--- config.mk ---
export PLATFORM = ihp-sg13g2
export DESIGN_NAME = logic_sweep_driver
export DESIGN_NICKNAME = d
export VERILOG_FILES = /design/src/rtl/sweep_pkg.sv /design/src/rtl/sweep_hold_counter.sv /design/src/rtl/logic_sweep_driver.sv
export SDC_FILE = /design/constraint.sdc
export NUM_CORES = 1
export LEC_CHECK = 0
export BUFFER_PORTS_ARGS = -buffer_cell sg13g2_buf_2
export CELL_PAD_IN_SITES_DETAIL_PLACEMENT = 1
export CELL_PAD_IN_SITES_GLOBAL_PLACEMENT = 2
export CORE_MARGIN = 24
export CORE_UTILIZATION = 37
export CTS_CLUSTER_DIAMETER = 80
export CTS_CLUSTER_SIZE = 8
export DETAILED_ROUTE_END_ITERATION = 12
export PLACE_DENSITY_LB_ADDON = 0.12
export SLEW_MARGIN = 10
export SYNTH_ARGS = -nofsm -noshare
export SYNTH_HDL_FRONTEND = slang
export SYNTH_HIERARCHICAL = 1
export SYNTH_SLANG_ARGS = --single-unit
export TNS_END_PERCENT = 50
--- constraint.sdc ---
create_clock -name clk -period 1.83 [get_ports clk]
set_input_delay 0.183 -clock clk [delete_from_list [all_inputs] [get_ports clk]]
set_output_delay 0.183 -clock clk [all_outputs]
set_load 0.01 [all_outputs]
--- src/rtl/sweep_pkg.sv ---
// Shared types and constants for the logic sweep driver.
// Optional comparator feature of the top is selected by the SWEEP_COMPARE_EN macro.
package sweep_pkg;

  typedef enum logic [1:0] {
    S_IDLE  = 2'd0,
    S_DRIVE = 2'd1,
    S_DONE  = 2'd2
  } state_t;

  localparam int NUM_VECTORS = 32;
  localparam int VEC_W       = 6;
  localparam int D_W         = 3;

  localparam logic [VEC_W-1:0] LAST_VEC = VEC_W'(NUM_VECTORS - 1);

endpackage

--- src/rtl/sweep_hold_counter.sv ---
// Hold-time counter: counts 0..HOLD_CYCLES-1 while enabled and strobes last_o
// on the final count, wrapping back to zero.
module sweep_hold_counter #(
  parameter int HOLD_CYCLES = 20
) (
  input  logic clk,
  input  logic rst_n,
  input  logic clr,
  input  logic en,
  output logic last_o
);

  localparam int CNT_W = $clog2(HOLD_CYCLES + 1);
  localparam logic [CNT_W-1:0] LAST = CNT_W'(HOLD_CYCLES - 1);

  logic [CNT_W-1:0] cnt;

  assign last_o = en && (cnt == LAST);

  always_ff @(posedge clk) begin
    if (!rst_n) begin
      cnt <= '0;
    end else if (clr) begin
      cnt <= '0;
    end else if (en) begin
      cnt <= (cnt == LAST) ? '0 : cnt + CNT_W'(1);
    end
  end

endmodule

--- src/rtl/logic_sweep_driver.sv ---
// Sweeps all 32 {D,B,A} vectors into the logic unit and captures OUT into a truth table.
// Define SWEEP_COMPARE_EN to add the golden-table comparator (pass_o / err_cnt_o).
//
// state   | meaning
// S_IDLE  | waiting for start; outputs parked at 0
// S_DRIVE | vector vec on {d_o,b_o,a_o}, sampled when the hold counter expires
// S_DONE  | one-cycle done pulse, table_valid raised
module logic_sweep_driver
  import sweep_pkg::*;
#(
  parameter int HOLD_CYCLES = 20
`ifdef SWEEP_COMPARE_EN
  ,
  parameter logic [31:0] EXPECTED = 32'h0000_0000
`endif
) (
  input  logic           clk,
  input  logic           rst_n,
  input  logic           start,
  output logic           a_o,
  output logic           b_o,
  output logic [D_W-1:0] d_o,
  input  logic           out_i,
  output logic           busy,
  output logic           done,
  output logic [31:0]    table_o,
  output logic           table_valid
`ifdef SWEEP_COMPARE_EN
  ,
  output logic           pass_o,
  output logic [5:0]     err_cnt_o
`endif
);

  state_t           state;
  logic [VEC_W-1:0] vec;
  logic [VEC_W-1:0] vec_nxt;
  logic             hold_last;
  logic             sample;
  logic             accept;

  assign vec_nxt = vec + VEC_W'(1);
  assign sample  = (state == S_DRIVE) && hold_last;
  assign accept  = (state == S_IDLE) && start;

  sweep_hold_counter #(
    .HOLD_CYCLES (HOLD_CYCLES)
  ) u_hold (
    .clk    (clk),
    .rst_n  (rst_n),
    .clr    (state != S_DRIVE),
    .en     (state == S_DRIVE),
    .last_o (hold_last)
  );

  always_ff @(posedge clk) begin
    if (!rst_n) begin
      state       <= S_IDLE;
      vec         <= '0;
      a_o         <= 1'b0;
      b_o         <= 1'b0;
      d_o         <= '0;
      busy        <= 1'b0;
      done        <= 1'b0;
      table_o     <= '0;
      table_valid <= 1'b0;
    end else begin
      done <= 1'b0;
      case (state)
        S_IDLE: begin
          if (start) begin
            state             <= S_DRIVE;
            vec               <= '0;
            {d_o, b_o, a_o}   <= '0;
            busy              <= 1'b1;
            table_o           <= '0;
            table_valid       <= 1'b0;
          end
        end
        S_DRIVE: begin
          if (hold_last) begin
            table_o[vec[4:0]] <= out_i;
            if (vec == LAST_VEC) begin
              state           <= S_DONE;
              busy            <= 1'b0;
              done            <= 1'b1;
              table_valid     <= 1'b1;
              {d_o, b_o, a_o} <= '0;
            end else begin
              // Next vector goes out on the same edge that samples the current one.
              vec             <= vec_nxt;
              {d_o, b_o, a_o} <= vec_nxt[D_W+1:0];
            end
          end
        end
        S_DONE: begin
          state <= S_IDLE;
        end
        default: begin
          state <= S_IDLE;
        end
      endcase
    end
  end

`ifdef SWEEP_COMPARE_EN
  logic       miss;
  logic [5:0] err_nxt;

  assign miss = (out_i != EXPECTED[vec[4:0]]);

  always_comb begin
    err_nxt = err_cnt_o;
    if (sample && miss && (err_cnt_o != 6'd32)) begin
      err_nxt = err_cnt_o + 6'd1;
    end
  end

  always_ff @(posedge clk) begin
    if (!rst_n) begin
      err_cnt_o <= '0;
      pass_o    <= 1'b0;
    end else if (accept) begin
      err_cnt_o <= '0;
      pass_o    <= 1'b0;
    end else begin
      err_cnt_o <= err_nxt;
      // Uses err_nxt so a miss on the final vector is reflected in pass_o.
      if (sample && (vec == LAST_VEC)) begin
        pass_o <= (err_nxt == 6'd0);
      end
    end
  end
`endif

endmodule

# Yosys cells after proc, flatten, opt, wreduce, memory -nomap -nowiden
# Index checks and enable logic that the tools add are counted.
# Widths: inputs -> output; s select.
# op_classes
n_shift,0
reduce_logical,10
bitwise,1
multipliers,0
eq_ne,8
n_addsub,2
order_cmp,2
muxes,34
div,0
# ops
operator,count
$mux 32,2
$pmux 32 s2,1
$bwmux 32,1
$mux 6,3
$mux 1,12
$pmux 6 s2,1
$mux 3,3
$reduce_and 3->1,3
$ne 2x2->1 const B,4
$pmux 1 s2,4
$reduce_and 4->1,2
$add 6x1->6 const B,1
$eq 6x5->1 const B,1
$lt 5x6->1 const B,1
$mux 2,3
$pmux 3 s2,1
$add 5x1->5 const B,1
$demux 1 s5,1
$eq 5x5->1 const B,1
$ge 5x1->1 const B,1
$mux 5,1
$pmux 2 s2,1
$eq 2x1->1 const B,1
$logic_and 1x1->1,2
other kinds (5),5
# word_totals
latch_bits,0
regBits,53
memories,0
romBits,0
out_inout_bits,40
ramBits,0
elab_cells,67
inputBits,4

# Depth between registers and ports, before layout
# Gate-level depths: netlist (run 1).
# logic_depth
depth_word,7
depth_mapped,10
ltp_nobuf,7

# Cells and area by module
# Netlist (run 1), hierarchy kept.
# by_module_without_submodules
module,seq_area_each_um2,instances,area_per_inst_um2,cells_each
logic_sweep_driver,2351.5,1,4829.9,320
sweep_hold_counter,244.9,1,460.9,28

# Worst setup path after synthesis (run 1)
# OpenSTA, ideal clock, no wires.
# synth_timing
path_type,flip-flop to flip-flop
startpoint,register state[0]
endpoint,register table_o[20]
path_stages_with_launch,9
required_time_ps,1702
n_path_buf,1
setup_ps,128
period_less_slack_ps,1640
slack_ps,190
t_arrival_ps,1512
cell_sequence,dfrbpq_1 -> buf_8 -> nor2b_2 -> nand3_1 -> nor4_1 -> nand2_1 -> nor3_2 -> nand4_1 -> o21ai_1
# synth_via
elab_chain_cells,4
elab_cells_between_ends,8
classes_between,eq/ne: 3; mux: 1; reduce/logical: 4
# synth_rtl
item,line_no,text
"start, declared",logic_sweep_driver.sv:35,state_t state;
"start signal, assigned",logic_sweep_driver.sv:58,state <= S_IDLE;
"start signal, assigned",logic_sweep_driver.sv:72,state <= S_DRIVE;
"start signal, assigned",logic_sweep_driver.sv:84,state <= S_DONE;
$eq 2x1->1,logic_sweep_driver.sv:52,".en (state == S_DRIVE),"
$logic_and 1x1->1,sweep_hold_counter.sv:18,assign last_o = en && (cnt == LAST);
net hold_last,logic_sweep_driver.sv:38,logic hold_last;
$ne 2x2->1 (no source line),n/a,
$reduce_and 3->1 (no source line),n/a,
"end signal, assigned by index",logic_sweep_driver.sv:82,table_o[vec[4:0]] <= out_i;
"end, declared",logic_sweep_driver.sv:26,"output logic [31:0] table_o,"
# The timed path passes the listed nets, and every way through them passes these cells.
# A chain may end at the register's enable or synchronous reset.

# Worst setup path after layout (run 1)
# Same ends and word-level chain as after synthesis.

==> results.txt, run 1 <==
Placer Congestion = 0.4973
H-Tree Depth = 3
Yosys Warn Count = 4
Pint = 1.781 mW
Distinct cells, synth = 30
fill count = 994
initial antenna violation count = 0
LEAKAGE = 435.6 nW
hold_sp = rst_n
CTS Hold Bufs = 0
TritonCTS buffer count = 9
Final Hold Viols = 0
Sw Pwr = 339.3 uW
Data required, critical path = 1.94 ns
Starting Density = 39.04%
max-fanout violation count = 0
via-per-instance ratio = 5.769
CP Launch Type = flip-flop
MaxCap Viol Count = 0
Max VDD drop = 0.005812 V
Max Transition Viols Final = 0
Worst setup EP type = flip-flop
Final setup viols = 0
fin nets = 461
status = finished clean
Critical R2R Launch = state[0]
layout overhead on the synthesized area = 17.08%
Total GRT Usage = 5.987%
WP data arrival = 1.69 ns
root buffer cell = buf_4
CTS Buffer Depth = 2
vias in the first global route = 2904
unrepaired setup endpoints after global routing = false
Vias = 2642
setup ws final = 0.2490 ns
Slew @ Worst Pin = 0.3921 ns
share of layout cells above drive strength 1 = 13.76%
post-DP HPWL = 9.640 mm
Die Wd = 167.6 microns
clock sinks = 53
switching share of power = 16.00%
Die ar. = 28080 sq um
wire length on Metal3 = 5.317 mm
Core Area = 13550 sq um
clock power share = 21.0%
wl on Metal2 = 6.374 mm
post-route ant nets = 0
worst skew pair latency = 0.24 ns
crit path kind = reg2reg
CTS clk-pin slew, worst paths = 0.05 ns
drt first pass iters = 6
total wire length = 11.94 mm
Tmin final = 1.581 ns
Well-Tap Cells = 0
DR iter-0 viols = 112
first-pass GRT wire length = 19.20 mm
setup_tns = 0 ns
share of total power in combinational logic = 5.1%
IO Pins = 44
Max Clock Freq = 0.6325 GHz
WL per Instance = 26.07 microns
Mapped Area = 5291 sq um
CTS resizes = 0
Hold Path Class = in2reg
post-route clock period utilization = 86.39%
Max FO, Critical Path = 8
commonest non-fill, non-tap cells in the layout = dfrbpq_1, tiehi, o21ai_1
grt ovf = 0
drc violations = 0
largest net degree at the start of global routing = 9
area of the multi-input gates = 2384 sq um
CTS tree = built
Antenna Cells = 0
row count = 30
pwr/cell area = 342.3 nW/um^2
IO Port Bufs = 43
number of synthesized register bits = 53
power share of the sequential group = 73.9%
relative slew slack = 84.36%
DR WL Metal4 = 244 microns
Clock Skew = 0.007487 ns
post-synthesis cell count = 348
register area share after synthesis = 49.07%
post-CTS setup buffers = 0
DP Worst Slack = 0.05103 ns
Die Y-Extent = 167.6 microns
Sequential Area = 2596 sq um
CP startpoint = state[0]
syn_area_per_cell = 15.20 sq um
## flip-flops by register name, indices dropped and copies added, names as in the netlist, 2 cells and up
register    cells
table_o        32
vec             6
u_hold/cnt      5
d_o             3
state           2
## Yosys cell counts (all sizes together)
cell | count | area [sq um]
buf | 22 | 206.8
tiehi | 2 | 14.52
mux2 | 3 | 54.43
and3 | 2 | 25.40
or2 | 6 | 54.43
xnor2 | 4 | 58.06
nand2b | 5 | 50.80
nand3b | 3 | 38.10
nor2 | 12 | 87.09
a21oi | 36 | 326.6
nor2b | 7 | 67.13
nor3 | 7 | 99.79
and4 | 2 | 29.03
nor4 | 2 | 21.77
o21ai | 51 | 462.7
inv | 18 | 103.4
a21o | 6 | 76.20
nand3 | 39 | 353.8
nand2 | 43 | 315.7
nand4 | 9 | 97.98
dfrbpq | 53 | 2596
xor2 | 1 | 14.52
and2 | 15 | 136.1
## layer usage
layer / vias up / track usage [%] / part of all wire (%)
Metal5: - / 0 / 0.059
Metal4: 2 / 0 / 2.0
Metal3: 33 / 9.546 / 45
Metal2: 1199 / 14.99 / 53
Metal1: 1408 / - / -
## worst max-delay path, cell delays in order (launching register included)
cell      delay (ns)
dfrbpq_1        0.23
nor2b_2         0.13
nand3_1         0.11
nor4_2          0.20
nand2_2         0.19
nor3_2          0.33
nand4_1         0.19
o21ai_1         0.07
## final timing paths
kind,to,slack [ns],cells past startpoint
min reg2reg,table_o[25],0.30,2
min,table_o[20],0.18,3
max,table_o[20],0.25,7
max reg2reg,table_o[20],0.25,7
## cell families (layout without fill, tap and decap cells)
group	count (synthesis)	after routing	share of synthesized area, %
AOI/OAI and AO/OA	93	93	16.36
xor gates and xnor gates	5	5	1.372
buffers and inverters	40	99	5.864
DFF	53	53	49.07
muxes	3	3	1.029
other	2	53	0.2743
and+or+nand+nor	152	152	26.03
## layout make-up
cell class | count | share of cell area, %
multi-input cells | 253 | 38.49
flip-flops and latches | 53 | 41.92
inverters | 18 | 1.670
repair buffers | 69 | 9.344
clock buffers | 9 | 2.109
tie cells | 53 | 6.210
clock inverters | 3 | 0.2636
## through the flow
stage                     util (%)  std cells  hold WS [ns]  instance area (sq um)  power (mW)
after floorplan                  -        399        0.2703                   5661       1.673
after global placement       44.51        446        0.2857                   6033       1.699
after detailed placement     44.51        446        0.2842                   6033       1.698
after CTS                    45.60        458        0.1713                   6180       2.146
after global routing         45.70        458        0.1603                   6194       2.207
final                        45.70        458        0.1792                   6194       2.121
## power groups by stage
| stage | sequential [mW] | combinational, mW | clock (mW) |
|---|---|---|---|
| finish | 1.57 | 0.108 | 0.445 |
| global route | 1.56 | 0.123 | 0.521 |
| CTS | 1.57 | 0.108 | 0.473 |
| detailed placement | 1.59 | 0.107 | 0 |
| global placement | 1.59 | 0.108 | 0 |
| floorplan | 1.59 | 0.0826 | 0 |
No activity file was read; power rests on OpenSTA's default activity.
==> inputs of run 2 (changes only) <==
--- a/config.mk
+++ b/config.mk
@@ -13,6 +13,7 @@
 export CTS_CLUSTER_DIAMETER = 80
 export CTS_CLUSTER_SIZE = 8
 export DETAILED_ROUTE_END_ITERATION = 12
+export GPL_TIMING_DRIVEN = 0
 export PLACE_DENSITY_LB_ADDON = 0.12
 export SLEW_MARGIN = 10
 export SYNTH_ARGS = -nofsm -noshare
==> run 2 against run 1 <==
Against the previous run: clock skew decreased by 0.0023 ns; critical endpoint is now table_o[22]; utilization increased by 2.3 points; via count increased by 6.2%; total power increased by 1.5%; first-iteration DRC count increased by 25%; cell area increased by 5.1%; final cell count increased by 5.7%.
==> results.txt, run 2 (synthesis results as in run 1) <==
status = finished clean
CP dominant cell by count = buf_8
via-per-instance ratio = 5.800 (+0.54%)
WL per Instance = 27.79 microns (+6.6%)
Core Area = 13550 sq um (unchanged)
Critical R2R Capture = table_o[22]
Final setup viols = 0 (unchanged)
layout overhead on the synthesized area = 23.05%
clock power share = 20.9% (about the same)
Max FO, Critical Path = 8 (unchanged)
Critical Path, Cell by Cell = buf_8 > buf_4 > nor2b_2 > nand3_1 > nor4_2 > buf_1 > nand2_2 > nor3_2 > buf_8 > nand4_1 > o21ai_1
drc violations = 0 (unchanged)
Die ar. = 28080 sq um (unchanged)
fin nets = 487 (+5.6%)
Worst Hold Endpoint = u_hold/cnt[4]
DR iter-0 viols = 140 (+25%)
largest net degree at the start of global routing = 9 (unchanged)
crit path kind = reg2reg
Hold Path Class = in2reg
Starting Density = 39.04% (unchanged)
WP buf/inv = 4 (+4)
Placer Congestion = 0.4918 (-1.1%)
r2r worst-path depth = 11 (+4)
CP Launch Type = flip-flop
placed cell count = 461 (+3.4%)
pwr/cell area = 330.8 nW/um^2 (-3.4%)
switching share of power = 16.57% (+0.58 points)
Die Y-Extent = 167.6 microns (unchanged)
Critical R2R Launch = state[0]
H-Tree Depth = 3 (unchanged)
CTS clk-pin slew, worst paths = 0.05 ns (about the same)
placed cell area = 6189 sq um (+2.6%)
root buffer cell = buf_4
WP data arrival = 1.81 ns (+0.12 ns)
share of layout cells above drive strength 1 = 17.36% (+3.6 points)
CTS tree = built
hold_ws = 0.1760 ns (-0.003210 ns)
power share of the sequential group = 72.7% (-1.2 points)
post-route ant nets = 0 (unchanged)
Largest Register = table_o
MaxCap Viol Count = 0 (unchanged)
IO Pins = 44 (unchanged)
TritonCTS buffer count = 9 (unchanged)
row count = 30 (unchanged)
hold path cells = 3 (unchanged)
vias in the first global route = 3037 (+4.6%)
share of total power in combinational logic = 6.3% (+1.2 points)
max reg flops = 32 (unchanged)
CP max stage delay = 0.20 ns (-0.13 ns)
relative slew slack = 85.11% (+0.75 points)
clock sinks = 53 (unchanged)
reg-to-reg slack, setup = 0.13 ns (-0.12 ns)
grt ovf = 0 (unchanged)
Max Transition Viols Final = 0 (unchanged)
total wire length = 13.45 mm (+13%)
initial antenna violation count = 0 (unchanged)
fin util = 48.03% (+2.3 points)
unrepaired setup endpoints after global routing = false
LEAKAGE = 417.0 nW (-4.3%)
Final Hold Viols = 0 (unchanged)
Sw Pwr = 356.9 uW (+5.2%)
first-pass GRT wire length = 20.79 mm (+8.3%)
commonest non-fill, non-tap cells in the layout = buf_2, dfrbpq_1, tiehi
cell area after layout = 6510 sq um (+5.1%)
Total GRT Usage = 6.595% (+0.61 points)
Pint = 1.796 mW (+0.84%)
cell family with most CP delay = simple AND/OR/NAND/NOR gates
Die Wd = 167.6 microns (unchanged)
Well-Tap Cells = 0 (unchanged)
max-fanout violation count = 0 (unchanged)
IO Port Bufs = 43 (unchanged)
Antenna Cells = 0 (unchanged)
CTS Buffer Depth = 2 (unchanged)
worst skew pair latency = 0.24 ns (about the same)
Slew @ Worst Pin = 0.3734 ns (-0.01875 ns)
Worst setup EP type = flip-flop
fill count = 994 (unchanged)
Clock Skew = 0.005162 ns (-0.002325 ns)
Vias = 2807 (+6.2%)
post-DP HPWL = 10.64 mm (+10%)
hold_sp = rst_n
post-route clock period utilization = 92.91% (+6.5 points)
Slowest-stage cell, CP = dfrbpq_1
Tmin final = 1.700 ns (+0.1194 ns)
largest registers = table_o (32), vec (6), u_hold/cnt (5)
CTS Hold Bufs = 0 (unchanged)
Finished Layout Cells = 484 (+5.7%)
Max Clock Freq = 0.5881 GHz (-7.0%)
Max VDD drop = 0.004440 V (-24%)
Data required, critical path = 1.94 ns (about the same)
drt first pass iters = 4 (-2)
-- run 2: cell count changes in the layout (fill, tap and decap cells not counted), sizes merged --
cell / previous run / this run
buf: 78 / 104
-- run 2: through the flow --
stage / setup slack, ns / power (mW) / TNS (ns)
2_1_floorplan: 0.1899 / 1.673 / 0
3_3_place_gp: -0.3760 / 1.706 / -10.02
3_5_place_dp: -0.6475 / 1.717 / -23.22
4_1_cts: 0.01327 / 2.167 / 0
5_1_grt: 0.005436 / 2.231 / 0
6_report: 0.1297 / 2.153 / 0
-- run 2: power groups by stage --
stage          registers (mW)  logic, mW  clock network (mW)
2_1_floorplan            1.59     0.0826                   0
3_3_place_gp             1.59      0.115                   0
3_5_place_dp             1.59      0.127                   0
4_1_cts                  1.56      0.131               0.471
5_1_grt                  1.56      0.153               0.516
6_report                 1.57      0.136               0.451
-- run 2: layout make-up --
cell class                      instances  area (sq um)  area share (%)
Sequential cell                        53          2596           39.88
Multi-Input combinational cell        253          2399           36.85
Timing Repair Buffer                   73         673.1           10.34
Tie cell                               53         384.7           5.909
Buffer                                 22         206.8           3.177
Clock buffer                            9         130.6           2.007
Inverter                               18         103.4           1.589
Clock inverter                          3         16.33          0.2508
-- run 2: worst min-delay path: cells and delay by family --
family | cells | cell delay, ns
AOI/OAI and AO/OA | 1 | 0.05
buffers and inverters | 1 | 0.06
and+or+nand+nor | 1 | 0.09
-- run 2: worst max-delay path by stage --
stage                  start          end  cells past startpoint
global placement    state[0]  table_o[21]                      8
floorplan           state[0]  table_o[20]                      8
detailed placement  state[0]  table_o[16]                     12
global route        state[0]          a_o                     12
CTS                 state[0]          a_o                     12
finish              state[0]  table_o[22]                     11
-- run 2: what timing repair did --
action	in CTS	in global routing
pin swaps	5	1
endpoints found under the hold margin	0	0
setup endpoints to repair	47	35
resized for setup	6	7
setup buffers	10	1
-- run 2: routing by layer --
metal   vias up  share of wire [%]  routed length [microns]  track usage (%)
Metal3       39                 45                     6057            10.83
Metal5        -                  0                        0                0
Metal1     1458                  -                        -                -
Metal2     1310                 53                     7130            16.11
Metal4        0                2.0                      263                0
==> inputs of run 3 (changes only) <==
--- a/config.mk
+++ b/config.mk
@@ -8,9 +8,9 @@
 export BUFFER_PORTS_ARGS = -buffer_cell sg13g2_buf_2
 export CELL_PAD_IN_SITES_DETAIL_PLACEMENT = 1
 export CELL_PAD_IN_SITES_GLOBAL_PLACEMENT = 2
+export CORE_ASPECT_RATIO = 1.25
 export CORE_MARGIN = 24
 export CORE_UTILIZATION = 37
-export CTS_CLUSTER_DIAMETER = 80
 export CTS_CLUSTER_SIZE = 8
 export DETAILED_ROUTE_END_ITERATION = 12
 export GPL_TIMING_DRIVEN = 0
==> run 3 against run 2 <==
Against the previous run: die area is 0.25% higher; worst hold slack improved by 0.014 ns; total power decreased by 0.57%; via count is 4.1% lower; register-to-register slack better by 0.04 ns; combinational power shrank 6%; first-iteration DRC count grew 6.4%; critical endpoint is now d_o[0]; clock power is 1% lower.
==> results.txt, run 3 (synthesis results as in run 1) <==
Largest Register = table_o
Total GRT Usage = 6.228% (-0.37 points)
Final setup viols = 0 (unchanged)
total wire length = 12.64 mm (-6.0%)
LEAKAGE = 431.2 nW (+3.4%)
setup ws final = 0.1662 ns (+0.03654 ns)
MaxCap Viol Count = 0 (unchanged)
setup_tns = 0 ns (unchanged)
relative slew slack = 86.12% (+1.0 points)
Placer Congestion = 0.4879 (-0.79%)
Max VDD drop = 0.004064 V (-8.5%)
unrepaired setup endpoints after global routing = false
commonest non-fill, non-tap cells in the layout = buf_2, dfrbpq_1, tiehi
Max Transition Viols Final = 0 (unchanged)
H-Tree Depth = 3 (unchanged)
CTS Buffer Depth = 2 (unchanged)
row count = 34 (+13%)
Worst setup EP type = flip-flop
cell area after layout = 6494 sq um (-0.25%)
WP data arrival = 1.78 ns (-0.03 ns)
Final Hold Viols = 0 (unchanged)
Max FO, Critical Path = 8 (unchanged)
Starting Density = 38.63% (-0.40 points)
largest registers = table_o (32), vec (6), u_hold/cnt (5)
Hold Path Class = in2reg
TritonCTS buffer count = 9 (unchanged)
clock sinks = 53 (unchanged)
Clock Skew = 0.004532 ns (-0.0006300 ns)
fin nets = 486 (-0.21%)
layout overhead on the synthesized area = 22.74%
post-DP HPWL = 9.967 mm (-6.4%)
IO Pins = 44 (unchanged)
Die Y-Extent = 181.7 microns (+8.4%)
Data required, critical path = 1.95 ns (about the same)
Max Clock Freq = 0.6010 GHz (+2.2%)
Well-Tap Cells = 0 (unchanged)
CTS clk-pin slew, worst paths = 0.05 ns (about the same)
grt ovf = 0 (unchanged)
CTS Hold Bufs = 0 (unchanged)
placed cell area = 6182 sq um (-0.12%)
Die ar. = 28150 sq um (+0.25%)
root buffer cell = buf_4
max reg flops = 32 (unchanged)
status = finished clean
pwr/cell area = 329.7 nW/um^2 (-0.32%)
IO Port Bufs = 43 (unchanged)
Antenna Cells = 0 (unchanged)
Vias = 2691 (-4.1%)
drc violations = 0 (unchanged)
max-fanout violation count = 0 (unchanged)
Core Area = 13700 sq um (+1.0%)
first-pass GRT wire length = 19.72 mm (-5.2%)
worst skew pair latency = 0.24 ns (about the same)
crit path kind = reg2reg
Tmin final = 1.664 ns (-0.03654 ns)
vias in the first global route = 2901 (-4.5%)
share of layout cells above drive strength 1 = 16.98% (-0.38 points)
CP Launch Type = flip-flop
DR iter-0 viols = 149 (+6.4%)
DP Worst Slack = -0.5707 ns (+0.07676 ns)
initial antenna violation count = 0 (unchanged)
WL per Instance = 26.17 microns (-5.8%)
Die Wd = 155.0 microns (-7.5%)
drt first pass iters = 4 (unchanged)
Slew @ Worst Pin = 0.3479 ns (-0.02544 ns)
largest net degree at the start of global routing = 11 (+2)
via-per-instance ratio = 5.571 (-3.9%)
post-route ant nets = 0 (unchanged)
most common cell after layout, fill and taps aside = buf_2
post-route clock period utilization = 90.92% (-2.0 points)
CTS tree = built
==> run 3: final timing paths <==
| check | from | endpoint | slack [ns] | cells past startpoint |
|---|---|---|---|---|
| min reg2reg | table_o[15] | table_o[15] | 0.30 | 2 |
| max | state[0] | d_o[0] | 0.17 | 12 |
| min | rst_n | u_hold/cnt[4] | 0.19 | 3 |
| max reg2reg | state[0] | d_o[0] | 0.17 | 12 |
==> run 3: area by class of cell <==
| class | instances | area, sq um |
|---|---|---|
| clock buffer | 9 | 130.6 |
| timing repair buffer | 72 | 669.5 |
| fill | 990 | 7201 |
| clock inverter | 3 | 16.33 |
| sequential | 53 | 2596 |
| inverter | 18 | 103.4 |
| multi-input combinational | 253 | 2386 |
| buffer | 22 | 206.8 |
| tie | 53 | 384.7 |
==> run 3: metrics by stage <==
step                      hold slack [ns]  std cells  util, %  power (mW)
after CTS                          0.1808        479    46.85       2.159
after floorplan                    0.2703        399        -       1.673
after global placement             0.2879        442    44.18       1.705
after detailed placement           0.2849        460    45.14       1.712
after global routing               0.1799        483    47.42       2.220
final                              0.1899        483    47.42       2.141
==> run 3: repair_timing <==
action | in CTS | in global routing
pin swaps | 3 | 3
resized for setup | 5 | 5
setup buffers | 7 | 3
endpoints found under the setup margin | 47 | 32
==> run 3: critical path, stage by stage, from the launching register on <==
cell and delay (ns):
dfrbpq_1 0.20, buf_8 0.07, buf_4 0.10, nor2b_2 0.12, nand3_1 0.12, nor4_2 0.17, mux2_2 0.18, and2_1 0.10
buf_2 0.11, buf_8 0.08, buf_2 0.11, nand3_1 0.10, a21oi_1 0.08
==> run 3: routing by layer <==
metal | up-vias | global-route usage [%] | routed length [microns]
Metal1 | 1458 | - | -
Metal3 | 32 | 9.244 | 5190
Metal5 | - | 0 | 0
Metal4 | 0 | 0 | 179
Metal2 | 1201 | 16.43 | 7270
==> run 3: power by group <==
| group | internal (mW) | switching (mW) |
|---|---|---|
| registers | 1.56 | 0.00230 |
| logic | 0.0434 | 0.0845 |
| clock network | 0.187 | 0.259 |
| total | 1.79 | 0.346 |
